`src/rtl/dm_pkg.sv`:
```
// Shared encodings for the data-memory access controller: op size codes,
// the load-extension bit position and the controller state encoding.
package dm_pkg;

    localparam logic [1:0] SZ_BYTE = 2'b00;
    localparam logic [1:0] SZ_HALF = 2'b01;
    localparam logic [1:0] SZ_WORD = 2'b10;
    localparam logic [1:0] SZ_INV  = 2'b11;

    localparam int OP_UNSIGNED_BIT = 2;

    typedef enum logic [2:0] {
        ST_IDLE  = 3'd0,
        ST_LOAD  = 3'd1,
        ST_READ  = 3'd2,
        ST_WRITE = 3'd3,
        ST_DONE  = 3'd4,
        ST_ERR   = 3'd5
    } dm_state_t;

    function automatic logic is_misaligned(input logic [1:0] size, input logic [1:0] byte_off);
        case (size)
            SZ_HALF: return byte_off[0];
            SZ_WORD: return (byte_off != 2'b00);
            default: return 1'b0;
        endcase
    endfunction

endpackage

```
`src/rtl/dm_lane_unit.sv`:
```
// Lane steering for sub-word accesses: extracts and extends load data, and
// merges store data into the old word. One lane decode feeds both paths.
module dm_lane_unit
    import dm_pkg::*;
(
    input  logic [1:0]  byte_off,
    input  logic [2:0]  op,
    input  logic [31:0] old_word,
    input  logic [31:0] wdata,
    output logic [31:0] load_data,
    output logic [31:0] merge_data
);

    logic [1:0]  lane_off;
    logic [3:0]  lane_en;
    logic [31:0] wdata_rep;
    logic [31:0] shifted;

    always_comb begin
        lane_off  = 2'b00;
        lane_en   = 4'b1111;
        wdata_rep = wdata;
        case (op[1:0])
            SZ_BYTE: begin
                lane_off  = byte_off;
                lane_en   = 4'b0001 << byte_off;
                wdata_rep = {4{wdata[7:0]}};
            end
            SZ_HALF: begin
                lane_off  = {byte_off[1], 1'b0};
                lane_en   = byte_off[1] ? 4'b1100 : 4'b0011;
                wdata_rep = {2{wdata[15:0]}};
            end
            default: begin
                lane_off  = 2'b00;
                lane_en   = 4'b1111;
                wdata_rep = wdata;
            end
        endcase
    end

    assign shifted = old_word >> {lane_off, 3'b000};

    always_comb begin
        load_data = shifted;
        case (op[1:0])
            SZ_BYTE: load_data = op[OP_UNSIGNED_BIT] ? {24'h0, shifted[7:0]}
                                                     : {{24{shifted[7]}}, shifted[7:0]};
            SZ_HALF: load_data = op[OP_UNSIGNED_BIT] ? {16'h0, shifted[15:0]}
                                                     : {{16{shifted[15]}}, shifted[15:0]};
            default: load_data = shifted;
        endcase
    end

    always_comb begin
        merge_data = old_word;
        for (int k = 0; k < 4; k++) begin
            if (lane_en[k]) begin
                merge_data[8*k +: 8] = wdata_rep[8*k +: 8];
            end
        end
    end

endmodule

```
`src/rtl/dm_access_ctrl.sv`:
```
// MEM-stage to data-memory access controller (byte/half/word, RMW for sub-word stores).
// Optional build macro DM_RANGE_CHECK_EN adds an out-of-window address error.
//
// state    | meaning
// ---------+-----------------------------------------------------------
// ST_IDLE  | waiting for req; request fields latched on accept
// ST_LOAD  | memory read, extended result captured into rdata
// ST_READ  | old word read and merged with store lanes
// ST_WRITE | dm_we asserted with full word on dm_din
// ST_DONE  | done pulse, access completed normally
// ST_ERR   | done pulse with addr_err, no memory side effects
module dm_access_ctrl
    import dm_pkg::*;
#(
    parameter int          DM_AW     = 10,
    parameter logic [31:0] BASE_ADDR = 32'h0000_0000
) (
    input  logic             clk,
    input  logic             rst_n,
    input  logic             req,
    input  logic             we,
    input  logic [2:0]       op,
    input  logic [31:0]      addr,
    input  logic [31:0]      wdata,
    output logic             busy,
    output logic             done,
    output logic             addr_err,
    output logic [31:0]      rdata,
    output logic [DM_AW-1:0] dm_addr,
    output logic [31:0]      dm_din,
    output logic             dm_we,
    input  logic [31:0]      dm_dout
);

    dm_state_t         state, state_nxt;
    logic [2:0]        op_q;
    logic [DM_AW+1:0]  addr_q;
    logic [31:0]       wdata_q;
    logic [31:0]       dm_din_q;
    logic [31:0]       rdata_q;
    logic [31:0]       load_data;
    logic [31:0]       merge_data;
    logic              out_of_range;
    logic              bad_req;

`ifdef DM_RANGE_CHECK_EN
    localparam logic [32:0] MEM_BYTES = 33'd4 << DM_AW;
    logic [32:0] addr_ext;
    logic [32:0] base_ext;
    assign addr_ext     = {1'b0, addr};
    assign base_ext     = {1'b0, BASE_ADDR};
    assign out_of_range = (addr_ext < base_ext) || (addr_ext >= (base_ext + MEM_BYTES));
`else
    // Upper address bits are intentionally dropped so accesses wrap.
    logic unused_range;
    assign unused_range = ^{addr[31:DM_AW+2], BASE_ADDR};
    assign out_of_range = 1'b0;
`endif

    assign bad_req = (op[1:0] == SZ_INV) || is_misaligned(op[1:0], addr[1:0]) || out_of_range;

    dm_lane_unit u_lane (
        .byte_off   (addr_q[1:0]),
        .op         (op_q),
        .old_word   (dm_dout),
        .wdata      (wdata_q),
        .load_data  (load_data),
        .merge_data (merge_data)
    );

    always_ff @(posedge clk or negedge rst_n) begin
        if (!rst_n) begin
            state <= ST_IDLE;
        end else begin
            state <= state_nxt;
        end
    end

    always_comb begin
        state_nxt = state;
        busy      = 1'b1;
        done      = 1'b0;
        addr_err  = 1'b0;
        dm_we     = 1'b0;
        case (state)
            ST_IDLE: begin
                busy = 1'b0;
                if (req) begin
                    if (bad_req)                  state_nxt = ST_ERR;
                    else if (!we)                 state_nxt = ST_LOAD;
                    else if (op[1:0] == SZ_WORD)  state_nxt = ST_WRITE;
                    else                          state_nxt = ST_READ;
                end
            end
            ST_LOAD:  state_nxt = ST_DONE;
            ST_READ:  state_nxt = ST_WRITE;
            ST_WRITE: begin
                dm_we     = 1'b1;
                state_nxt = ST_DONE;
            end
            ST_DONE: begin
                done      = 1'b1;
                state_nxt = ST_IDLE;
            end
            ST_ERR: begin
                done      = 1'b1;
                addr_err  = 1'b1;
                state_nxt = ST_IDLE;
            end
            default: begin
                busy      = 1'b0;
                state_nxt = ST_IDLE;
            end
        endcase
    end

    // dm_din_q doubles as the merge register; it only changes on entry to WRITE.
    always_ff @(posedge clk or negedge rst_n) begin
        if (!rst_n) begin
            op_q     <= '0;
            addr_q   <= '0;
            wdata_q  <= '0;
            dm_din_q <= '0;
            rdata_q  <= '0;
        end else begin
            if (state == ST_IDLE && req) begin
                op_q    <= op;
                addr_q  <= addr[DM_AW+1:0];
                wdata_q <= wdata;
            end
            if (state == ST_IDLE && state_nxt == ST_WRITE) begin
                dm_din_q <= wdata;
            end
            if (state == ST_READ) begin
                dm_din_q <= merge_data;
            end
            if (state == ST_LOAD) begin
                rdata_q <= load_data;
            end
        end
    end

    assign dm_addr = addr_q[DM_AW+1:2];
    assign dm_din  = dm_din_q;
    assign rdata   = rdata_q;

endmodule

```
`config.mk`:
```
export PLATFORM = asap7
export DESIGN_NAME = dm_access_ctrl
export DESIGN_NICKNAME = d
export VERILOG_FILES = /design/src/rtl/dm_pkg.sv /design/src/rtl/dm_lane_unit.sv /design/src/rtl/dm_access_ctrl.sv
export SDC_FILE = /design/constraint.sdc
export NUM_CORES = 1
export LEC_CHECK = 0
export ABC_AREA = 1
export BUFFER_PORTS_ARGS = -buffer_cell BUFx2_ASAP7_75t_R
export CAP_MARGIN = 0
export CORE_AREA = 1 1 17.4 17.6
export CORNER = BC
export CTS_BUF_LIST = BUFx4_ASAP7_75t_R BUFx8_ASAP7_75t_R BUFx16f_ASAP7_75t_R
export CTS_CLUSTER_DIAMETER = 30
export DETAILED_ROUTE_END_ITERATION = 12
export DIE_AREA = 0 0 18.4 18.6
export MAX_ROUTING_LAYER = M5
export PLACE_DENSITY_LB_ADDON = 0.3
export SLEW_MARGIN = 20
export SYNTH_ARGS = -nofsm -noshare
export SYNTH_HDL_FRONTEND = slang
export SYNTH_SLANG_ARGS = --single-unit
export TNS_END_PERCENT = 5
```
`constraint.sdc`:
```
# times in ps, capacitances in fF
create_clock -name clk -period 260 [get_ports clk]
set_clock_uncertainty 10 [all_clocks]
set_input_delay 13 -clock clk [delete_from_list [all_inputs] [get_ports clk]]
set_output_delay 13 -clock clk [all_outputs]
set_load 2 [all_outputs]
```
==> impl_metrics.prom, run 1 <==
# TYPE chip_impl_metric gauge
chip_impl_metric{name="vias",unit=""} 10400
chip_impl_info{name="run_status",value="finished clean"} 1
chip_impl_metric{name="ys_seq_elements",unit=""} 114
chip_impl_metric{name="p_switching",unit="mW"} 2.49
chip_impl_info{name="tritoncts",value="done"} 1
chip_impl_metric{name="logic_gate_share_of_total_power",unit="%"} 59.4
chip_impl_metric{name="first_pass_grt_wire_length",unit="microns"} 4500
chip_impl_metric{name="synthCells",unit=""} 877
chip_impl_metric{name="place.gp.congestion",unit=""} 0.606
chip_impl_metric{name="synthesis.area_per_instance",unit="sq um"} 0.127
chip_impl_metric{name="cellInternalPower",unit="mW"} 3.39
chip_impl_metric{name="max-cap-violations",unit=""} 0
chip_impl_metric{name="num_antenna_cells",unit=""} 0
chip_impl_metric{name="max_transition_viols_final",unit=""} 0
chip_impl_metric{name="stdcell_area",unit="sq um"} 170
chip_impl_info{name="hold_path.startpoint",value="wdata[27]"} 1
chip_impl_metric{name="post_synth_instance_area",unit="sq um"} 111
chip_impl_metric{name="maximum_number_of_pins_on_one_net_before_global_route_repair",unit=""} 57
chip_impl_metric{name="detailed_place.area",unit="sq um"} 129
chip_impl_info{name="crit_chain",value="INVx1 > OR3x2 > BUFx6f > BUFx12f > AOI21x1 > AOI21x1 > BUFx2 > NAND2x1 > BUFx2 > NAND2x1"} 1
chip_impl_metric{name="drc",unit=""} 0
chip_impl_metric{name="die_w",unit="microns"} 18.4
chip_impl_metric{name="tightestPinTransition",unit="ps"} 113
chip_impl_metric{name="peakVddDrop",unit="uV"} 13600
chip_impl_info{name="critical_path.slowest_cell",value="DFFASRHQNx1_ASAP7_75t_R"} 1
chip_impl_metric{name="ys.warnings.count",unit=""} 1
chip_impl_metric{name="global_route.usage.total",unit="%"} 13.4
chip_impl_metric{name="seq_power_share",unit="%"} 23.0
chip_impl_metric{name="worst_skew_pair_latency",unit="ps"} 83
chip_impl_metric{name="cellLeakagePower",unit="nW"} 89.2
chip_impl_info{name="timing.setup.critical_path_class",value="flip-flop to flip-flop"} 1
chip_impl_metric{name="cellPowerDensity",unit="nW/um^2"} 34700
chip_impl_metric{name="count_of_antenna_violating_nets_left_after_detailed_routing",unit=""} 0
chip_impl_metric{name="worst_ep_arrival_time",unit="ps"} 314
chip_impl_metric{name="cts.reportedPaths.clkPinSlew",unit="ps"} 10
chip_impl_metric{name="critPathMaxStageDelay",unit="ps"} 48
chip_impl_metric{name="routedWlPerCell",unit="microns"} 1.78
chip_impl_metric{name="number_of_clock_sinks",unit=""} 114
chip_impl_metric{name="relative_max_transition_margin",unit="%"} 64.6
chip_impl_metric{name="worst-path-buf-inv",unit=""} 5
chip_impl_metric{name="period_needed",unit="ps"} 254
chip_impl_metric{name="finalSetupViolCount",unit=""} 0
chip_impl_metric{name="floorplan.io_pins",unit=""} 181
chip_impl_metric{name="pwr-share-clk",unit="%"} 17.6
chip_impl_info{name="post_synth_main_area_contributors",value="DFFASRHQNx1_ASAP7_75t_R 39%, NAND2x1_ASAP7_75t_R 10%, OAI21x1_ASAP7_75t_R 7.3%"} 1
chip_impl_metric{name="io_buffers",unit=""} 160
chip_impl_info{name="synth-main-ff-cell",value="DFFASRHQNx1_ASAP7_75t_R"} 1
chip_impl_metric{name="hold_slack",unit="ps"} 0.743
chip_impl_info{name="cp_top_family",value="buffers and inverters"} 1
chip_impl_metric{name="post_drt_via_cell_ratio",unit=""} 6.00
chip_impl_metric{name="crit_fanout",unit=""} 25
chip_impl_metric{name="timing.fmax",unit="GHz"} 3.93
chip_impl_metric{name="floorplan.core_area",unit="sq um"} 269
chip_impl_info{name="timing.critical_path.from_type",value="flip-flop"} 1
chip_impl_metric{name="min_period_over_period",unit="%"} 97.8
chip_impl_metric{name="postSynth.asyncResetShare",unit="%"} 100
chip_impl_metric{name="drive_above_1_share",unit="%"} 46.3
chip_impl_metric{name="num-nets-final",unit=""} 1701
chip_impl_metric{name="synth.distinct_cells",unit=""} 30
chip_impl_metric{name="p_total",unit="mW"} 5.88
chip_impl_metric{name="drtPass1Iterations",unit=""} 4
chip_impl_info{name="worst_setup_path_end_kind",value="flip-flop"} 1
chip_impl_metric{name="floorplan.rows",unit=""} 61
chip_impl_metric{name="synth_sequential_area_ratio",unit="%"} 38.9
chip_impl_info{name="cell_chosen_for_the_clock_root",value="BUFx4_ASAP7_75t_R"} 1
chip_impl_metric{name="layout.cells.non_filler",unit=""} 1732
chip_impl_metric{name="first_global_vias",unit=""} 8891
chip_impl_metric{name="die_area",unit="sq um"} 342
chip_impl_metric{name="finalHoldViolations",unit=""} 0
chip_impl_metric{name="synth_top_area_share",unit="%"} 38.9
chip_impl_metric{name="grt-ovfl-total",unit=""} 0
chip_impl_metric{name="timing.critical_path.required",unit="ps"} 320
chip_impl_metric{name="initial_core_util",unit="%"} 41.2
chip_impl_metric{name="die_height",unit="microns"} 18.6
chip_impl_info{name="critical_path.startpoint",value="state[2]"} 1
chip_impl_info{name="rsz0062_at_grt",value="true"} 1
chip_impl_metric{name="switching_power_as_a_share_of_total_power",unit="%"} 42.3
chip_impl_metric{name="placed_wire_length_estimate_after_detailed_placement",unit="microns"} 2050
chip_impl_metric{name="clk_path_buf_depth",unit=""} 2
chip_impl_info{name="holdCritPathClass",value="input port to flip-flop"} 1
chip_impl_metric{name="h_tree_depth_reported_by_cts",unit=""} 4
chip_impl_info{name="crit-reg2reg-launch",value="state[2]"} 1
chip_impl_metric{name="drt-initial-drc-count",unit=""} 187
chip_impl_metric{name="synthToLayoutAreaGrowth",unit="%"} 52.6
chip_impl_metric{name="placed_cells",unit=""} 1244
chip_impl_info{name="synth.largest_area_cell",value="DFFASRHQNx1_ASAP7_75t_R"} 1
chip_impl_metric{name="cts_made_buffers",unit=""} 17
chip_impl_metric{name="detail_route.wirelength",unit="microns"} 3080
## through the flow
| stage | TNS (ps) | setup slack (ps) | utilization (%) |
|---|---|---|---|
| final | 0 | 5.76 | 62.9 |
| after floorplan | 0 | 45.1 | - |
| after global routing | -3.46 | -2.02 | 62.9 |
| after CTS | 0 | 4.94 | 57.4 |
| after global placement | 0 | 21.0 | 48.0 |
| after detailed placement | 0 | 18.3 | 48.0 |
## worst register-to-register path, stage by stage (launching register included)
cell,delay [ps]
DFFASRHQNx1_ASAP7_75t_R,48
INVx1_ASAP7_75t_R,17
OR3x2_ASAP7_75t_R,31
BUFx6f_ASAP7_75t_R,26
BUFx12f_ASAP7_75t_R,32
AOI21x1_ASAP7_75t_R,23
AOI21x1_ASAP7_75t_R,9
BUFx2_ASAP7_75t_R,15
NAND2x1_ASAP7_75t_R,8
BUFx2_ASAP7_75t_R,17
NAND2x1_ASAP7_75t_R,6
## power by group through the flow
stage               Combinational [mW]  Clock, mW  Sequential (mW)
floorplan                         2.44          0             1.34
global placement                  2.90          0             1.36
detailed placement                2.91          0             1.36
CTS                               3.31       1.03             1.35
global route                      3.64       1.06             1.37
finish                            3.49       1.03             1.35
## cell type report
| type | instances | area (sq um) |
|---|---|---|
| fillers | 1390 | 100 |
| multi-input cells | 559 | 56.2 |
| repair buffers | 651 | 48.6 |
| flip-flops and latches | 114 | 43.2 |
| inverters | 141 | 6.33 |
| clock buffers | 22 | 5.96 |
| tie cells | 114 | 4.99 |
| well taps | 122 | 3.56 |
| clock inverters | 9 | 0.685 |
## layer usage
metal	track usage (%)	routed length, microns	part of all wire [%]	vias up
M1	-	-	-	4086
M2	23.7	1130	37	5557
M3	21.1	1600	52	649
M4	2.86	279	9.0	92
M5	2.64	79	2.6	0
M6	-	0	0	0
M7	-	0	0	-
## repair_timing
action / CTS / global route
endpoints found under the setup margin: 0 / 5
hold endpoints to repair: 228 / 96
resized for setup: 0 / 4
setup buffers: 0 / 0
hold buffers: 257 / 200
## cells in the mapped netlist (9+ instances only)
| library cell | instances |
|---|---|
| INVx1_ASAP7_75t_R | 136 |
| NAND2x1_ASAP7_75t_R | 133 |
| DFFASRHQNx1_ASAP7_75t_R | 114 |
| NOR2x1_ASAP7_75t_R | 93 |
| AO21x1_ASAP7_75t_R | 76 |
| OAI21x1_ASAP7_75t_R | 70 |
| AOI21x1_ASAP7_75t_R | 63 |
| BUFx2_ASAP7_75t_R | 41 |
| AND3x1_ASAP7_75t_R | 40 |
| OA21x2_ASAP7_75t_R | 21 |
| AOI22x1_ASAP7_75t_R | 17 |
| NAND2x2_ASAP7_75t_R | 12 |
| BUFx3_ASAP7_75t_R | 9 |
| BUFx6f_ASAP7_75t_R | 9 |
## placed cells by master, fill, tap and decap left out
master | netlist | routed
NOR3x2_ASAP7_75t_R | 1 | 1
INVx3_ASAP7_75t_R | 2 | 8
AND3x1_ASAP7_75t_R | 40 | 40
OR3x2_ASAP7_75t_R | 0 | 1
OR2x2_ASAP7_75t_R | 8 | 8
INVx1_ASAP7_75t_R | 136 | 136
BUFx6f_ASAP7_75t_R | 9 | 8
NOR2x1_ASAP7_75t_R | 93 | 93
INVx4_ASAP7_75t_R | 0 | 3
BUFx4_ASAP7_75t_R | 0 | 3
BUFx3_ASAP7_75t_R | 9 | 26
OAI21x1_ASAP7_75t_R | 70 | 70
AOI211x1_ASAP7_75t_R | 1 | 1
NAND2x1_ASAP7_75t_R | 133 | 132
DFFASRHQNx1_ASAP7_75t_R | 114 | 114
AO21x1_ASAP7_75t_R | 76 | 76
NAND2x2_ASAP7_75t_R | 12 | 13
AND3x4_ASAP7_75t_R | 1 | 1
TIEHIx1_ASAP7_75t_R | 1 | 114
NOR2x2_ASAP7_75t_R | 4 | 4
INVx5_ASAP7_75t_R | 1 | 1
INVx2_ASAP7_75t_R | 2 | 2
BUFx8_ASAP7_75t_R | 0 | 3
NOR3x1_ASAP7_75t_R | 8 | 8
AND2x2_ASAP7_75t_R | 8 | 8
BUFx16f_ASAP7_75t_R | 0 | 16
BUFx12f_ASAP7_75t_R | 0 | 1
AO32x1_ASAP7_75t_R | 1 | 1
AOI22x1_ASAP7_75t_R | 17 | 17
OA21x2_ASAP7_75t_R | 21 | 21
AOI21x1_ASAP7_75t_R | 63 | 63
OA22x2_ASAP7_75t_R | 1 | 1
BUFx2_ASAP7_75t_R | 41 | 616
## kinds of logic (layout without fill, tap and decap cells)
| kind of cell | Yosys count | in the layout | share of synthesized area, % |
|---|---|---|---|
| simple gates | 309 | 309 | 26.0 |
| compound gates | 250 | 250 | 24.5 |
| flops | 114 | 114 | 38.9 |
| buf+inv | 203 | 823 | 10.6 |
| other cells | 1 | 114 | 0.0394 |
## state kept, by name, indices dropped and copies added (netlist names)
name	flops
addr_q	12
dm_din	32
op_q	3
rdata	32
state	3
wdata_q	32
## worst paths after layout
| check | slack, ps | cells past startpoint | end |
|---|---|---|---|
| setup / recovery | 6 | 10 | dm_din[20] |
| hold / removal | 0.7 | 7 | wdata_q[27] |
| setup reg to reg | 6 | 10 | dm_din[20] |
| hold reg to reg | 38 | 3 | dm_din[19] |
| max in group asynchronous | 182 | 8 | wdata_q[12] |
| min in group asynchronous | 4 | 8 | rdata[6] |
(Power assumes the default switching activity.)
==> inputs of run 2 (changes only) <==
--- a/config.mk
+++ b/config.mk
@@ -15,7 +15,6 @@
 export DETAILED_ROUTE_END_ITERATION = 12
 export DIE_AREA = 0 0 18.4 18.6
 export MAX_ROUTING_LAYER = M5
-export PLACE_DENSITY_LB_ADDON = 0.3
 export SLEW_MARGIN = 20
 export SYNTH_ARGS = -nofsm -noshare
 export SYNTH_HDL_FRONTEND = slang
==> constraint.sdc (replaced) <==
# times in ps, capacitances in fF
create_clock -name clk -period 297 [get_ports clk]
set_clock_uncertainty 10 [all_clocks]
set_input_delay 14.85 -clock clk [delete_from_list [all_inputs] [get_ports clk]]
set_output_delay 14.85 -clock clk [all_outputs]
set_load 2 [all_outputs]
==> impl_metrics.prom, run 2 (synthesized netlist as in run 1, its figures left out) <==
# TYPE chip_impl_metric gauge
chip_impl_metric{name="die_height",unit="microns"} 18.6
chip_impl_metric{name="floorplan.core_area",unit="sq um"} 269
chip_impl_metric{name="cellLeakagePower",unit="nW"} 87.4
chip_impl_metric{name="drt-initial-drc-count",unit=""} 184
chip_impl_info{name="cell_chosen_for_the_clock_root",value="BUFx4_ASAP7_75t_R"} 1
chip_impl_metric{name="floorplan.io_pins",unit=""} 181
chip_impl_metric{name="peakVddDrop",unit="uV"} 12000
chip_impl_metric{name="detail_route.wirelength",unit="microns"} 3120
chip_impl_metric{name="drtPass1Iterations",unit=""} 4
chip_impl_metric{name="drc",unit=""} 0
chip_impl_metric{name="timing.fmax",unit="GHz"} 3.48
chip_impl_metric{name="num_antenna_cells",unit=""} 0
chip_impl_metric{name="first_pass_grt_wire_length",unit="microns"} 4540
chip_impl_metric{name="vias",unit=""} 10300
chip_impl_metric{name="tns",unit="ps"} 0
chip_impl_metric{name="first_global_vias",unit=""} 8829
chip_impl_metric{name="io_buffers",unit=""} 160
chip_impl_metric{name="switching_power_as_a_share_of_total_power",unit="%"} 42.8
chip_impl_metric{name="cellPowerDensity",unit="nW/um^2"} 30400
chip_impl_metric{name="finalHoldViolations",unit=""} 0
chip_impl_metric{name="tightestPinTransition",unit="ps"} 169
chip_impl_metric{name="initial_core_util",unit="%"} 41.2
chip_impl_metric{name="die_w",unit="microns"} 18.4
chip_impl_metric{name="crit_fanout",unit=""} 43
chip_impl_metric{name="cellInternalPower",unit="mW"} 2.92
chip_impl_metric{name="worst_skew_pair_latency",unit="ps"} 81
chip_impl_metric{name="pwr-share-clk",unit="%"} 17.6
chip_impl_info{name="timing.critical_path.from_type",value="flip-flop"} 1
chip_impl_metric{name="timing.critical_path.required",unit="ps"} 350
chip_impl_metric{name="drive_above_1_share",unit="%"} 45.6
chip_impl_metric{name="worst_ep_arrival_time",unit="ps"} 340
chip_impl_metric{name="m3_wirelength",unit="microns"} 1580
chip_impl_metric{name="detailed_place.area",unit="sq um"} 128
chip_impl_metric{name="grt-ovfl-total",unit=""} 0
chip_impl_metric{name="placed_wire_length_estimate_after_detailed_placement",unit="microns"} 2070
chip_impl_metric{name="die_area",unit="sq um"} 342
chip_impl_metric{name="period_needed",unit="ps"} 287
chip_impl_metric{name="finalSetupViolCount",unit=""} 0
chip_impl_metric{name="max-cap-violations",unit=""} 0
chip_impl_metric{name="h_tree_depth_reported_by_cts",unit=""} 4
chip_impl_metric{name="seq_power_share",unit="%"} 23.3
chip_impl_metric{name="p_switching",unit="mW"} 2.18
chip_impl_metric{name="clk_path_buf_depth",unit=""} 2
chip_impl_metric{name="max_transition_viols_final",unit=""} 0
chip_impl_metric{name="global_route.usage.total",unit="%"} 13.6
chip_impl_metric{name="count_of_antenna_violating_nets_left_after_detailed_routing",unit=""} 0
chip_impl_metric{name="num-fill-cells",unit=""} 1524
chip_impl_metric{name="logic_gate_share_of_total_power",unit="%"} 59.1
chip_impl_info{name="layout_commonest_cell",value="BUFx2_ASAP7_75t_R"} 1
chip_impl_info{name="tritoncts",value="done"} 1
chip_impl_metric{name="synthToLayoutAreaGrowth",unit="%"} 51.0
chip_impl_metric{name="m4_length",unit="microns"} 268
chip_impl_metric{name="place.gp.congestion",unit=""} 0.632
chip_impl_info{name="holdCritPathClass",value="input port to flip-flop"} 1
chip_impl_metric{name="number_of_clock_sinks",unit=""} 114
chip_impl_metric{name="maximum_number_of_pins_on_one_net_before_global_route_repair",unit=""} 45
chip_impl_info{name="run_status",value="finished clean"} 1
chip_impl_info{name="timing.setup.critical_path_class",value="flip-flop to flip-flop"} 1
chip_impl_info{name="rsz0062_at_grt",value="false"} 1
chip_impl_metric{name="stdcell_area",unit="sq um"} 168
chip_impl_metric{name="routedWlPerCell",unit="microns"} 1.82
chip_impl_metric{name="relative_max_transition_margin",unit="%"} 47.0
chip_impl_metric{name="min_period_over_period",unit="%"} 96.7
chip_impl_info{name="worst_setup_path_end_kind",value="flip-flop"} 1
chip_impl_info{name="leading_cell_types_in_the_layout_fill_and_taps_excluded",value="608 x BUFx2_ASAP7_75t_R, 136 x INVx1_ASAP7_75t_R, 133 x NAND2x1_ASAP7_75t_R, 114 x DFFASRHQNx1_ASAP7_75t_R, 114 x TIEHIx1_ASAP7_75t_R"} 1
chip_impl_metric{name="post_drt_via_cell_ratio",unit=""} 6.01
chip_impl_metric{name="floorplan.rows",unit=""} 61
chip_impl_metric{name="ff2ff_setup_slack",unit="ps"} 10
chip_impl_metric{name="cts.reportedPaths.clkPinSlew",unit="ps"} 11
chip_impl_metric{name="num-nets-final",unit=""} 1682
chip_impl_metric{name="cts_made_buffers",unit=""} 17
chip_impl_metric{name="wl_m2",unit="microns"} 1190
[run 2: repair_timing]
action	in CTS	in global routing
setup endpoints to repair	0	16
setup buffers	0	0
gates resized for setup	0	3
hold endpoints to repair	228	94
hold buffers	254	195
[run 2: routing by layer]
metal  vias up  global-route usage (%)  share of wire (%)
M3         593                    21.0                 51
M5           0                    2.86                2.8
M4         105                    3.15                8.6
M6           0                       -                  0
M7           -                       -                  0
M2        5546                    24.3                 38
M1        4048                       -                  -
[run 2: layout make-up]
class	count	area (sq um)	area share, %
clock buffers	19	5.58	3.33
clock inverters	12	1.01	0.600
inverters	141	6.34	3.78
multi-input cells	559	56.1	33.4
flip-flops and latches	114	43.2	25.8
well taps	122	3.56	2.12
tie cells	114	4.99	2.97
repair buffers	632	47.0	28.0
[run 2: critical path, cell delays in order (launching register included)]
cell                     delay [ps]
DFFASRHQNx1_ASAP7_75t_R          50
BUFx6f_ASAP7_75t_R               30
INVx6_ASAP7_75t_R                23
NOR2x2_ASAP7_75t_R               33
NOR2x2_ASAP7_75t_R               16
OAI21x1_ASAP7_75t_R              15
OAI21x1_ASAP7_75t_R              24
BUFx6f_ASAP7_75t_R               30
AOI21x1_ASAP7_75t_R              12
BUFx2_ASAP7_75t_R                15
[run 2: power groups by stage]
stage | logic, mW | registers [mW] | clock network, mW
finish | 3.01 | 1.19 | 0.897
floorplan | 2.14 | 1.17 | 0
CTS | 2.83 | 1.19 | 0.903
global placement | 2.51 | 1.19 | 0
detailed placement | 2.52 | 1.20 | 0
global route | 3.15 | 1.20 | 0.924
[run 2: metrics by stage]
step	std cells	hold WS [ps]	worst slack (ps)	total power, mW	util, %
floorplan	990	-12.1	82.1	3.31	-
global placement	1233	19.9	21.7	3.71	47.6
detailed placement	1233	20.7	20.8	3.72	47.6
CTS	1518	-43.2	3.03	4.91	57.0
global route	1713	0.543	4.40	5.27	62.3
finish	1713	0.437	9.93	5.10	62.3
[run 2: path summary, 6_finish.rpt]
check / depth (start not counted) / from / endpoint
setup / recovery: 9 / op_q[1] / rdata[21]
hold / removal: 7 / addr[0] / state[2]
setup reg to reg: 9 / op_q[1] / rdata[21]
hold reg to reg: 3 / rdata[24] / rdata[24]
max in group asynchronous: 8 / rst_n / dm_din[13]
min in group asynchronous: 8 / rst_n / addr_q[0]
==> inputs of run 3 (changes only) <==
--- a/config.mk
+++ b/config.mk
@@ -15,7 +15,7 @@
 export DETAILED_ROUTE_END_ITERATION = 12
 export DIE_AREA = 0 0 18.4 18.6
 export MAX_ROUTING_LAYER = M5
-export SLEW_MARGIN = 20
+export SLEW_MARGIN = 10
 export SYNTH_ARGS = -nofsm -noshare
 export SYNTH_HDL_FRONTEND = slang
 export SYNTH_SLANG_ARGS = --single-unit
==> constraint.sdc (replaced) <==
# times in ps, capacitances in fF
create_clock -name clk -period 285 [get_ports clk]
set_clock_uncertainty 10 [all_clocks]
set_input_delay 14.25 -clock clk [delete_from_list [all_inputs] [get_ports clk]]
set_output_delay 14.25 -clock clk [all_outputs]
set_load 2 [all_outputs]
==> impl_metrics.prom, run 3 (synthesized netlist as in run 1, its figures left out) <==
# TYPE chip_impl_metric gauge
chip_impl_metric{name="num-fill-cells",unit=""} 1525
chip_impl_metric{name="cts.reportedPaths.clkPinSlew",unit="ps"} 10
chip_impl_metric{name="routedWlPerCell",unit="microns"} 1.81
chip_impl_metric{name="h_tree_depth_reported_by_cts",unit=""} 4
chip_impl_info{name="crit_chain",value="INVx1 > NAND2x2 > BUFx3 > NAND2x1 > OAI21x1 > OAI21x1 > BUFx2 > NAND2x1 > BUFx2 > NAND2x1 > BUFx2"} 1
chip_impl_metric{name="drt-initial-drc-count",unit=""} 164
chip_impl_metric{name="timing.critical_path.required",unit="ps"} 338
chip_impl_metric{name="io_buffers",unit=""} 160
chip_impl_info{name="top_layer_used",value="M5"} 1
chip_impl_metric{name="count_of_antenna_violating_nets_left_after_detailed_routing",unit=""} 0
chip_impl_metric{name="m4_length",unit="microns"} 260
chip_impl_info{name="worst_setup_path_end_kind",value="flip-flop"} 1
chip_impl_metric{name="placed_wire_length_estimate_after_detailed_placement",unit="microns"} 2070
chip_impl_metric{name="drive_above_1_share",unit="%"} 45.8
chip_impl_metric{name="crit_fanout",unit=""} 16
chip_impl_metric{name="cts_made_buffers",unit=""} 17
chip_impl_metric{name="floorplan.io_pins",unit=""} 181
chip_impl_metric{name="finalHoldViolations",unit=""} 0
chip_impl_metric{name="worst_ep_arrival_time",unit="ps"} 337
chip_impl_metric{name="hold_slack",unit="ps"} 0.574
chip_impl_info{name="timing.setup.critical_path_class",value="flip-flop to flip-flop"} 1
chip_impl_metric{name="synthToLayoutAreaGrowth",unit="%"} 51.7
chip_impl_metric{name="die_w",unit="microns"} 18.4
chip_impl_metric{name="m3_wirelength",unit="microns"} 1580
chip_impl_info{name="timing.critical_path.from_type",value="flip-flop"} 1
chip_impl_info{name="cell_chosen_for_the_clock_root",value="BUFx4_ASAP7_75t_R"} 1
chip_impl_metric{name="floorplan.core_area",unit="sq um"} 269
chip_impl_metric{name="p_total",unit="mW"} 5.43
chip_impl_metric{name="die_area",unit="sq um"} 342
chip_impl_metric{name="wl_m2",unit="microns"} 1190
chip_impl_metric{name="layout.cells.non_filler",unit=""} 1720
chip_impl_metric{name="first_global_vias",unit=""} 8829
chip_impl_metric{name="number_of_clock_sinks",unit=""} 114
chip_impl_metric{name="num-nets-final",unit=""} 1692
chip_impl_metric{name="detail_route.wirelength",unit="microns"} 3110
chip_impl_metric{name="worst_skew_pair_latency",unit="ps"} 79
chip_impl_metric{name="post_drt_via_cell_ratio",unit=""} 5.98
chip_impl_metric{name="post-route-util",unit="%"} 62.5
chip_impl_metric{name="maximum_number_of_pins_on_one_net_before_global_route_repair",unit=""} 54
chip_impl_metric{name="initial_core_util",unit="%"} 41.2
chip_impl_metric{name="place.gp.congestion",unit=""} 0.630
chip_impl_metric{name="grt-ovfl-total",unit=""} 0
chip_impl_info{name="leading_cell_types_in_the_layout_fill_and_taps_excluded",value="610 x BUFx2_ASAP7_75t_R, 136 x INVx1_ASAP7_75t_R, 133 x NAND2x1_ASAP7_75t_R, 114 x DFFASRHQNx1_ASAP7_75t_R, 114 x TIEHIx1_ASAP7_75t_R"} 1
chip_impl_metric{name="max-cap-violations",unit=""} 0
chip_impl_metric{name="drtPass1Iterations",unit=""} 4
chip_impl_metric{name="tightestPinTransition",unit="ps"} 186
chip_impl_metric{name="min_period_over_period",unit="%"} 99.9
chip_impl_metric{name="vias",unit=""} 10300
chip_impl_metric{name="finalSetupViolCount",unit=""} 0
chip_impl_metric{name="peakVddDrop",unit="uV"} 12200
chip_impl_metric{name="relative_max_transition_margin",unit="%"} 42.0
chip_impl_metric{name="drc",unit=""} 0
chip_impl_metric{name="clk_path_buf_depth",unit=""} 2
chip_impl_metric{name="period_needed",unit="ps"} 285
chip_impl_info{name="rsz0062_at_grt",value="true"} 1
chip_impl_metric{name="cellPowerDensity",unit="nW/um^2"} 32200
chip_impl_info{name="run_status",value="finished clean"} 1
chip_impl_metric{name="timing.fmax",unit="GHz"} 3.51
chip_impl_info{name="holdCritPathClass",value="input port to flip-flop"} 1
chip_impl_metric{name="max_transition_viols_final",unit=""} 0
chip_impl_metric{name="placed_cells",unit=""} 1236
chip_impl_info{name="layout_commonest_cell",value="BUFx2_ASAP7_75t_R"} 1
chip_impl_metric{name="first_pass_grt_wire_length",unit="microns"} 4540
chip_impl_metric{name="global_route.usage.total",unit="%"} 13.6
chip_impl_metric{name="die_height",unit="microns"} 18.6
chip_impl_metric{name="floorplan.rows",unit=""} 61
chip_impl_info{name="critical_path.slowest_cell",value="DFFASRHQNx1_ASAP7_75t_R"} 1
chip_impl_metric{name="cellLeakagePower",unit="nW"} 88.6
chip_impl_info{name="tritoncts",value="done"} 1
chip_impl_metric{name="num_antenna_cells",unit=""} 0
chip_impl_metric{name="critPathMaxStageDelay",unit="ps"} 53
[run 3: cell types whose count changed in the layout (fill, tap and decap cells not counted)]
cell and change:
INVx4_ASAP7_75t_R -4, INVx2_ASAP7_75t_R +1, BUFx2_ASAP7_75t_R +2, BUFx8_ASAP7_75t_R +4, BUFx3_ASAP7_75t_R +11, INVx5_ASAP7_75t_R -2, BUFx4f_ASAP7_75t_R -1, INVx3_ASAP7_75t_R -1
BUFx6f_ASAP7_75t_R -2, INVx6_ASAP7_75t_R -1
[run 3: worst paths after layout]
path | cells after the start | end | start | slack [ps]
worst max-delay path | 11 | dm_din[2] | addr_q[1] | 0.4
worst min-delay path | 7 | wdata_q[5] | wdata[5] | 0.6
worst max register to register | 11 | dm_din[2] | addr_q[1] | 0.4
worst min register to register | 3 | rdata[12] | rdata[12] | 38
max in group asynchronous | 6 | rdata[0] | rst_n | 197
min in group asynchronous | 7 | dm_din[5] | rst_n | 6
[run 3: critical path, delay by kind of cell (launching register included)]
kind	cells	cell delay, ps
AO/OA/AOI/OAI	2	24
buffers and inverters	5	96
flip-flops	1	53
AND/OR/NAND/NOR	4	81
[run 3: final cells by class]
| class | count | area [sq um] | area share [%] |
|---|---|---|---|
| multi-input combinational | 559 | 56.1 | 33.3 |
| timing repair buffer | 642 | 47.7 | 28.3 |
| sequential | 114 | 43.2 | 25.6 |
| inverter | 141 | 6.33 | 3.76 |
| clock buffer | 23 | 6.28 | 3.73 |
| tie | 114 | 4.99 | 2.96 |
| tap | 122 | 3.56 | 2.11 |
| clock inverter | 5 | 0.335 | 0.199 |
[run 3: what timing repair did]
item                       4_1_cts  5_1_grt
setup endpoints to repair        0        6
setup buffers                    0        5
resized for setup                0        1
hold buffers                   256      195
hold endpoints to repair       167      100
[run 3: report_power, final]
part	internal, mW	total, mW	switching, mW
combinational	1.46	3.25	1.79
clock	0.649	0.941	0.291
sequential	1.06	1.24	0.175
[run 3: through the flow]
stage	setup TNS [ps]	setup WS, ps	instance area (sq um)
6_report	0	0.377	168
5_1_grt	-8.61	-8.61	168
3_5_place_dp	0	30.9	128
4_1_cts	0	5.47	154
2_1_floorplan	0	70.1	116
3_3_place_gp	0	32.3	128
[run 3: routing by layer]
metal	vias up	global-route usage (%)
M7	-	-
M6	0	-
M5	0	2.53
M4	89	3.23
M3	597	20.8
M2	5529	24.7
M1	4065	-
